File: src/rtl/dft_loop_sequencer.sv
// Direct-DFT loop sequencer: per bin k clears the MAC, walks n=0..N-1, drains the MAC, hands off the result.
// Optional: define DFT_SEQ_HALF_SPECTRUM_EN to stop after bin floor(N/2) (real-input symmetry).
module dft_loop_sequencer #(
    parameter int ADDR_W  = 12,
    parameter int MAC_LAT = 3
) (
    input  logic              clk,
    input  logic              nrst,
    input  logic              ce,
    input  logic              start,
    input  logic [ADDR_W-1:0] sample_num,
    output logic              busy,
    output logic              done,
    output logic              err,
    output logic [ADDR_W-1:0] sample_adr,
    output logic [ADDR_W-1:0] twiddle_adr,
    output logic              mac_clear,
    output logic              mac_en,
    output logic              res_valid,
    output logic [ADDR_W-1:0] res_k,
    input  logic              res_ready
);

    localparam int LAT_W = (MAC_LAT > 1) ? $clog2(MAC_LAT) : 1;

    typedef enum logic [2:0] {IDLE, CLEAR, RUN, DRAIN, WRITE, DONE} state_t;

    state_t            state;
    logic [ADDR_W-1:0] n_len;
    logic [LAT_W-1:0]  lat_cnt;
    logic [ADDR_W-1:0] n_last;
    logic [ADDR_W-1:0] k_end;
    logic [ADDR_W:0]   tw_sum;
    logic [ADDR_W-1:0] tw_next;

    assign n_last = n_len - ADDR_W'(1);

`ifdef DFT_SEQ_HALF_SPECTRUM_EN
    assign k_end = n_len >> 1;
`else
    assign k_end = n_last;
`endif

    // twiddle index n*k mod N kept incrementally; both operands are < N so one subtraction wraps it
    assign tw_sum  = {1'b0, twiddle_adr} + {1'b0, res_k};
    assign tw_next = (tw_sum >= {1'b0, n_len}) ? (twiddle_adr + res_k - n_len)
                                               : (twiddle_adr + res_k);

    always_ff @(posedge clk or negedge nrst) begin
        if (!nrst) begin
            state       <= IDLE;
            n_len       <= '0;
            lat_cnt     <= '0;
            busy        <= 1'b0;
            done        <= 1'b0;
            err         <= 1'b0;
            sample_adr  <= '0;
            twiddle_adr <= '0;
            mac_clear   <= 1'b0;
            mac_en      <= 1'b0;
            res_valid   <= 1'b0;
            res_k       <= '0;
        end else if (ce) begin
            case (state)
                IDLE: begin
                    done <= 1'b0;
                    if (start) begin
                        n_len <= sample_num;
                        res_k <= '0;
                        busy  <= 1'b1;
                        if (sample_num == '0) begin
                            err   <= 1'b1;
                            state <= DONE;
                        end else begin
                            err       <= 1'b0;
                            mac_clear <= 1'b1;
                            state     <= CLEAR;
                        end
                    end
                end
                CLEAR: begin
                    mac_clear   <= 1'b0;
                    mac_en      <= 1'b1;
                    sample_adr  <= '0;
                    twiddle_adr <= '0;
                    state       <= RUN;
                end
                RUN: begin
                    if (sample_adr == n_last) begin
                        mac_en  <= 1'b0;
                        lat_cnt <= '0;
                        state   <= DRAIN;
                    end else begin
                        sample_adr  <= sample_adr + ADDR_W'(1);
                        twiddle_adr <= tw_next;
                    end
                end
                DRAIN: begin
                    if (lat_cnt == LAT_W'(MAC_LAT - 1)) begin
                        res_valid <= 1'b1;
                        state     <= WRITE;
                    end else begin
                        lat_cnt <= lat_cnt + LAT_W'(1);
                    end
                end
                WRITE: begin
                    if (res_ready) begin
                        res_valid <= 1'b0;
                        if (res_k == k_end) begin
                            state <= DONE;
                        end else begin
                            res_k     <= res_k + ADDR_W'(1);
                            mac_clear <= 1'b1;
                            state     <= CLEAR;
                        end
                    end
                end
                DONE: begin
                    done  <= 1'b1;
                    busy  <= 1'b0;
                    state <= IDLE;
                end
                default: state <= IDLE;
            endcase
        end
    end

endmodule

File: config.mk
export PLATFORM = ihp-sg13g2
export DESIGN_NAME = dft_loop_sequencer
export DESIGN_NICKNAME = d
export VERILOG_FILES = /design/src/rtl/dft_loop_sequencer.sv
export SDC_FILE = /design/constraint.sdc
export NUM_CORES = 1
export LEC_CHECK = 0
export BUFFER_PORTS_ARGS = -buffer_cell sg13g2_buf_2
export CAP_MARGIN = 20
export CORE_UTILIZATION = 50
export CTS_CLUSTER_SIZE = 4
export DETAILED_ROUTE_END_ITERATION = 8
export GPL_TIMING_DRIVEN = 1
export PLACE_DENSITY = 0.7
export REMOVE_ABC_BUFFERS = 1
export SLEW_MARGIN = 20
export SYNTH_ARGS = -nofsm -noshare
export SYNTH_HDL_FRONTEND = slang
export SYNTH_SLANG_ARGS = --single-unit
File: constraint.sdc
create_clock -name clk -period 7.01 [get_ports clk]
set_input_delay 1.402 -clock clk [delete_from_list [all_inputs] [get_ports clk]]
set_output_delay 1.402 -clock clk [all_outputs]
set_load 0.01 [all_outputs]
# After elaboration in Yosys (flattened, before gate mapping)
# Cells that the tools add are included.
# W data, S select, Z words.
totals:
  mem_bits_ro: 0
  ramBits: 0
  n_memories: 0
  latch_bits: 0
  word_cells: 87
  reg_bits: 59
  out_inout_bits: 42
  inputBits: 17
op_classes:
  order_cmp: 1
  reduce_logical: 18
  n_mul: 0
  div_mod_pow: 0
  bitwise_logic: 0
  muxes: 33
  n_eq_ne: 16
  shifts: 0
  add_sub_neg: 7
op_table:
  columns: ["cell", "n"]
  rows:
  - ["$mux W12", 6]
  - ["$pmux W12 S2", 3]
  - ["$add A12 B1 Y12 const B", 2]
  - ["$eq A12 B12 Y1", 2]
  - ["$mux W3", 6]
  - ["$ne A2 B2 Y1 const B", 8]
  - ["$pmux W3 S5", 1]
  - ["$add A12 B12 Y13", 1]
  - ["$ge A13 B12 Y1", 1]
  - ["$add A12 B12 Y12", 1]
  - ["$logic_not A12 Y1", 1]
  - ["$reduce_and A3 Y1", 4]
  - ["$sub A12 B1 Y12 const B", 1]
  - ["$sub A12 B12 Y12", 1]
  - ["$reduce_and A5 Y1", 2]
  - ["$reduce_bool A2 Y1", 5]
  - ["$mux W1", 9]
  - ["$pmux W1 S2", 4]
  - ["$reduce_and A4 Y1", 2]
  - ["$eq A3 B2 Y1 const B", 2]
  - ["$eq A3 B3 Y1 const B", 2]
  - ["$reduce_and A6 Y1", 1]
  - ["$mux W2", 2]
  - ["$pmux W2 S2", 1]
  - ["7 further kinds", 7]

# Logic depth before layout (Yosys ltp)
# Gate-level depths: netlist of run 1.
depth:
  depth_word: 5
  depth_mapped: 19
  ltp_nobuf: 14

# Worst setup path after synthesis of run 1
# No wires, ideal clock.
synth_timing:
  path_kind: "input to register"
  start: "in ce"
  end: "reg res_k[11]"
  path_buffers: 2
  setup_ps: 121
  t_required_ps: 6889
  path_slack_ps: 4514
  stages: 9
  t_arrival_ps: 2375
  cell_sequence: "buf_1 -> nand3_1 -> or2_1 -> buf_2 -> nor4_1 -> and2_1 -> nand3_1 -> xor2_1 -> nor2_1"
synth_between:
  elab_chain_len: 1
synth_rtl:
  columns: ["item", "line_no", "text"]
  rows:
  - ["from (decl)", "9", "input logic ce,"]
  - ["$reduce_and A5 Y1 (no source line)", null, null]
  - ["to (signal assigned)", "112", "res_k <= res_k + ADDR_W'(1);"]
  - ["to (decl)", "20", "output logic [ADDR_W-1:0] res_k,"]
# Every way passes these cells.
# A chain may end at the register's enable or synchronous reset.

# Worst setup path in the final report of run 1
layout_timing:
  start: "reg res_k[1]"
  end: "reg twiddle_adr[1]"
layout_between:
  elab_chain_len: 5
  elab_cells_between_ends: 7
  cone_classes: "add/sub (3); order compare (1); mux (3)"
layout_rtl:
  columns: ["item", "line_no", "text"]
  rows:
  - ["$add A12 B12 Y12 / $add A12 B12 Y13 (equally long branches)", "46, 47, 45", null]
  - ["$sub A12 B12 Y12 / $ge A13 B12 Y1 (equally long branches)", "46", "assign tw_next = (tw_sum >= {1'b0, n_len}) ? (twiddle_adr + res_k - n_len)"]
  - ["$mux W12 *", "46", null]
  - ["$mux W12 *", "89", "if (sample_adr == n_last) begin"]
  - ["$pmux W12 S2 *", "64", "case (state)"]
  - ["to (signal assigned)", "95", "twiddle_adr <= tw_next;"]
  - ["to (decl)", "16", "output logic [ADDR_W-1:0] twiddle_adr,"]
# Mark *: on every way between the ends. The rest lies on a longest branch, timed or not. The select of a mux whose other input is x is not followed.

==> run summary, run 1 <==
status - complete, but fails checks
failing checks - fanout limit
Worst Path Required - 7230 ps
worst slew pin tran - 550 ps
Clock Tree Buf Depth - 2
largest net degree at the start of global routing - 17
max capacitance violation total - 0
detailed placement HPWL - 15.1 mm
Core Region - 17800 um^2
CP top delay family - compound AO/OA/AOI/OAI gates
Final ANT Viol Nets - 0
Ys Warns - 1
share of cells above drive strength 1 - 0.121
WS Path Type - reg -> reg
Post-Layout Cell Count - 745
period utilisation layout - 0.456
Syn Inst Count - 677
sequential-to-total area share from yosys stat - 0.319
cts hold-fix bufs - 0
root buf cell - buf_4
Fin Hold WS - 297 ps
initial antenna violation count - 0
CP Capture Type - flip-flop
Residual DRC - 0
Mapped Area - 9070 um^2
total power - 1.83 mW
Final #Nets - 759
final WL - 19.4 mm
Worst path max stage delay - 350 ps
Critical Path Source Type - flip-flop
RD Place Congestion - 0.494
Synth cell types - 34
Yosys reg bits - 59
Worst Hold Class - reg -> reg
total CTS buffers - 17
initial detailed-routing violation count - 339
DR pass1 iterations - 4
CP Cell Sequence - buf_1, a22oi_1, o21ai_1, a21oi_1, or2_1, and2_1, or4_1, a221oi_1, nor4_2, nor4_2, o21ai_1, buf_1, and2_1, o21ai_1, a21o_1, nand3_1
most frequent CP cell - o21ai_1
final worst clock skew - 6.98 ps
row count - 35
routed len/inst - 26.1 um
Max Fclk - 313 MHz
max-fanout violation count - 1
RSZ-0062 raised after global routing - false
Die Wd - 170 um
Final min period - 3200 ps
vias per inst - 6.67
Setup Buffers After CTS - 0
Overall Global Routing Usage - 0.0928
Crit Path Max Fanout - 8
critical path arrival - 3420 ps
TNS Setup - 0 ps
Setup Viol. Count Final - 0
Leakage - 544 nW
Slew headroom - 0.781
worst vdd ir - 2.01 mV
vias in the first global route - 4851
Area Growth Syn to Fin - 7.48%
Final Max Tran Viols - 0
first-pass GRT wire length - 30.9 mm
CTS tree - built
Die ar. - 28800 um^2
Die Span Y - 170 um
ant diodes - 0
Syn Area/Cell - 13.4 um^2
clock slew at reported path FFs - 30 ps
IO Port Bufs - 58
dpl cells - 723
worst path bufs/invs - 2
slowest stage cell on the critical path - o21ai_1
final-report hold violation count - 0
I/O pins - 59
Via Count - 4969
total congestion overflow - 0
Worst-Skew Late Latency - 340 ps
H-tree levels - 4
Initial Util - 0.510
tap cells - 0
clk sink count - 59
pwr dens - 188 nW/um^2
cts repair resizes - 0
[report_power, final]
part | internal [mW] | switching [mW]
sequential | 0.604 | 0.0832
clock | 0.174 | 0.108
combinational | 0.360 | 0.499
[worst register-to-register path, delay by kind of cell (launching register included)]
| kind | cells | stage delay (ps) |
|---|---|---|
| simple gates | 7 | 1010 |
| buf+inv | 2 | 400 |
| compound gates | 7 | 1470 |
| flops | 1 | 220 |
[through the flow]
step	setup WS [ps]	utilization	cell area [um^2]
final	3810	0.548	9750
after global routing	3520	0.548	9750
after CTS	3850	0.548	9750
after detailed placement	3870	0.524	9330
after global placement	4090	0.524	9330
after floorplan	4180	-	8410
[cell usage in the layout (no fill, tap or decap), types with 25 or more instances in the layout]
cell type and n:
buf_1 54, nor3_1 30, buf_2 58, nand2_1 60
a21oi_1 37, dfrbpq_1 59, xnor2_1 44, a22oi_1 25
inv_1 41, nand3_1 30, o21ai_1 73, nor2_1 52
[Yosys cell counts]
cell type	n	area (um^2)
buf_8	5	118
or3_1	3	38.1
nor2_2	1	10.9
nor2_1	52	377
buf_2	18	163
or4_1	4	58.1
and2_1	17	154
nand3b_1	3	38.1
nand3_1	30	272
a21o_1	20	254
o21ai_1	73	662
mux2_1	17	308
buf_4	9	131
nand2b_1	21	191
xor2_1	13	189
and4_1	1	14.5
nor2b_1	11	99.8
inv_1	36	196
nor4_1	10	109
buf_1	34	247
a21oi_2	4	58.1
nand4_1	9	98.0
nor3_1	30	272
a21oi_1	37	336
xnor2_1	44	639
nand2_1	60	435
a221oi_1	6	87.1
and3_2	2	25.4
and3_1	5	63.5
a22oi_1	25	271
or2_1	10	90.7
nor3_2	1	16.3
dfrbpq_1	59	2890
nor4_2	7	152
[per-layer routing]
layer / track usage / up-vias / wire length (um)
Metal4: 0.00443 / 2 / 1250
Metal2: 0.241 / 2266 / 9970
Metal5: 0 / - / 7
Metal1: - / 2504 / -
Metal3: 0.137 / 197 / 8220
[registers in the layout, indices dropped and copies added, names as in the netlist, 2 cells and up]
name,flops
n_len,12
twiddle_adr,12
res_k,12
sample_adr,12
state,3
lat_cnt,2
[kinds of logic (layout without fill, tap and decap cells)]
group	count (synthesis)	in the layout	synth area share
AOI/OAI and AO/OA	165	165	0.184
and+or+nand+nor	277	277	0.278
DFF	59	59	0.319
xor gates and xnor gates	57	57	0.0913
buffers and inverters	102	170	0.0943
muxes	17	17	0.0340
[area by class of cell]
class / instances / area [um^2]
multi-input cells: 516 / 5320
flip-flops and latches: 59 / 2890
fillers: 1045 / 8040
repair buffers: 112 / 918
clock inverters: 5 / 27.2
inverters: 36 / 196
clock buffers: 17 / 392
[worst paths after layout]
check / from / to / slack, ps / depth (start not counted)
worst min-delay path: mac_clear$_DFFE_PN0P_ / mac_clear$_DFFE_PN0P_ / 300 / 2
worst max-delay path: res_k[1]$_DFFE_PN0P_ / twiddle_adr[1]$_DFFE_PN0P_ / 3810 / 16
worst min register to register: mac_clear$_DFFE_PN0P_ / mac_clear$_DFFE_PN0P_ / 300 / 2
min in group asynchronous: nrst / sample_adr[2]$_DFFE_PN0P_ / 1300 / 1
max in group asynchronous: nrst / twiddle_adr[5]$_DFFE_PN0P_ / 4930 / 4
worst max register to register: res_k[1]$_DFFE_PN0P_ / twiddle_adr[1]$_DFFE_PN0P_ / 3810 / 16
Power figures use the tool's default switching activity.
==> run 2: changes to the inputs <==
clock period = 3.1 ns   (was 7.01 ns; I/O delays follow)
==> run summary, run 2 (synthesized netlist as in run 1, its figures left out) <==
tap cells - 0 (unchanged)
worst vdd ir - 6.87 mV (was 2.01 mV)
TNS Setup - 0 ps (unchanged)
I/O pins - 59 (unchanged)
clk sink count - 59 (unchanged)
register area - 2890 um^2 (unchanged)
Leakage - 538 nW (was 544 nW)
Setup Buffers After CTS - 0 (unchanged)
cts repair resizes - 0 (unchanged)
FILL cells - 1050 (was 1045)
Overall Global Routing Usage - 0.0920 (was 0.0928)
Initial Util - 0.510 (unchanged)
final WL - 19.5 mm (was 19.4 mm)
Layout Utilization - 0.551 (was 0.548)
clock slew at reported path FFs - 30 ps (about the same)
final-report hold violation count - 0 (unchanged)
cts hold-fix bufs - 0 (unchanged)
Clock Tree Buf Depth - 2 (unchanged)
vias per inst - 6.72 (was 6.67)
CP Capture Type - flip-flop (unchanged)
max capacitance violation total - 0 (unchanged)
Crit Path Max Fanout - 8 (unchanged)
Slew headroom - 0.864 (was 0.781)
Worst Path Required - 3310 ps (was 7230 ps)
failing checks - fanout limit (unchanged)
largest net degree at the start of global routing - 17 (unchanged)
Worst Hold Class - reg -> reg (unchanged)
critical path arrival - 3050 ps (was 3420 ps)
row count - 35 (unchanged)
routed len/inst - 25.9 um (was 26.1 um)
Die ar. - 28800 um^2 (unchanged)
Die Span Y - 170 um (unchanged)
Die Wd - 170 um (unchanged)
initial antenna violation count - 0 (unchanged)
total congestion overflow - 0 (unchanged)
final worst clock skew - 4.37 ps (was 6.98 ps)
worst slew pin tran - 340 ps (was 550 ps)
commonest non-fill, non-tap cell in the layout - o21ai_1 (unchanged)
Core Region - 17800 um^2 (unchanged)
Final ANT Viol Nets - 0 (unchanged)
Setup Viol. Count Final - 0 (unchanged)
Via Count - 5056 (was 4969)
Area Growth Syn to Fin - 8.10% (was 7.48%)
max-fanout violation count - 1 (unchanged)
IO Port Bufs - 58 (unchanged)
RSZ-0062 raised after global routing - false (unchanged)
Critical Path Source Type - flip-flop (unchanged)
H-tree levels - 4 (unchanged)
DR pass1 iterations - 5 (was 4)
Hold Path Stages - 2 (unchanged)
Final min period - 2850 ps (was 3200 ps)
status - complete, but fails checks (unchanged)
share of cells above drive strength 1 - 0.124 (was 0.121)
CTS tree - built (unchanged)
worst reg2reg path depth - 17 (was 16)
Final #Nets - 766 (was 759)
detailed placement HPWL - 15.2 mm (was 15.1 mm)
initial detailed-routing violation count - 365 (was 339)
Max Fclk - 351 MHz (was 313 MHz)
vias in the first global route - 4826 (was 4851)
Final Max Tran Viols - 0 (unchanged)
WS Path Type - reg -> reg (unchanged)
root buf cell - buf_4 (unchanged)
Residual DRC - 0 (unchanged)
pwr dens - 424 nW/um^2 (was 188 nW/um^2)
first-pass GRT wire length - 30.8 mm (was 30.9 mm)
most frequent cells in the layout - o21ai_1, buf_2, nand2_1 (was o21ai_1, nand2_1, dfrbpq_1)
footprint of the multi-input gates - 5320 um^2 (unchanged)
period utilisation layout - 0.919 (was 0.456)
total CTS buffers - 17 (unchanged)
ant diodes - 0 (unchanged)
Worst-Skew Late Latency - 330 ps (was 340 ps)
total power - 4.15 mW (was 1.83 mW)
RD Place Congestion - 0.489 (was 0.494)
run 2: path summary, 6_finish.rpt:
path	from	endpoint	slack, ps
min in group asynchronous	nrst	err$_DFFE_PN0P_	540
worst max-delay path	twiddle_adr[1]$_DFFE_PN0P_	twiddle_adr[1]$_DFFE_PN0P_	250
worst min-delay path	res_valid$_DFFE_PN0P_	res_valid$_DFFE_PN0P_	290
max in group asynchronous	nrst	res_k[9]$_DFFE_PN0P_	1830
worst max register to register	twiddle_adr[1]$_DFFE_PN0P_	twiddle_adr[1]$_DFFE_PN0P_	250
worst min register to register	res_valid$_DFFE_PN0P_	res_valid$_DFFE_PN0P_	290
run 2: cell type report:
class,instances,area share
clock buffer,17,0.0400
clock inverter,5,0.00278
inverter,36,0.0200
multi-input combinational,516,0.543
sequential,59,0.295
timing repair buffer,119,0.0994
run 2: stage by stage:
stage / hold WS, ps / cell area [um^2] / cells / setup slack, ps
2_1_floorplan: 287 / 8410 / 611 / 465
3_3_place_gp: 282 / 9350 / 726 / 337
3_5_place_dp: 277 / 9350 / 726 / 173
4_1_cts: 294 / 9770 / 748 / 155
5_1_grt: 308 / 9800 / 752 / 69.5
6_report: 293 / 9800 / 752 / 252
run 2: report_power, final:
group	internal, mW	switching, mW
registers	1.37	0.187
logic	0.826	1.14
clock network	0.393	0.240
run 2: critical path, stage by stage, from the launching register on:
cell and delay (ps):
dfrbpq_1 230, nor2_1 210, o21ai_1 200, buf_2 130
buf_1 70, nand3_1 50, nand4_1 150, nor4_2 220
xnor2_1 140, nor2_1 170, o21ai_1 140, nor4_2 160
o21ai_1 130, buf_1 210, and2_1 140, o21ai_1 180
a21o_1 120, nand3_1 80
run 2: per-layer routing:
metal	global-route usage	routed length, um
Metal2	0.239	10000
Metal3	0.138	8290
Metal4	0.00221	1150
Metal5	0	55
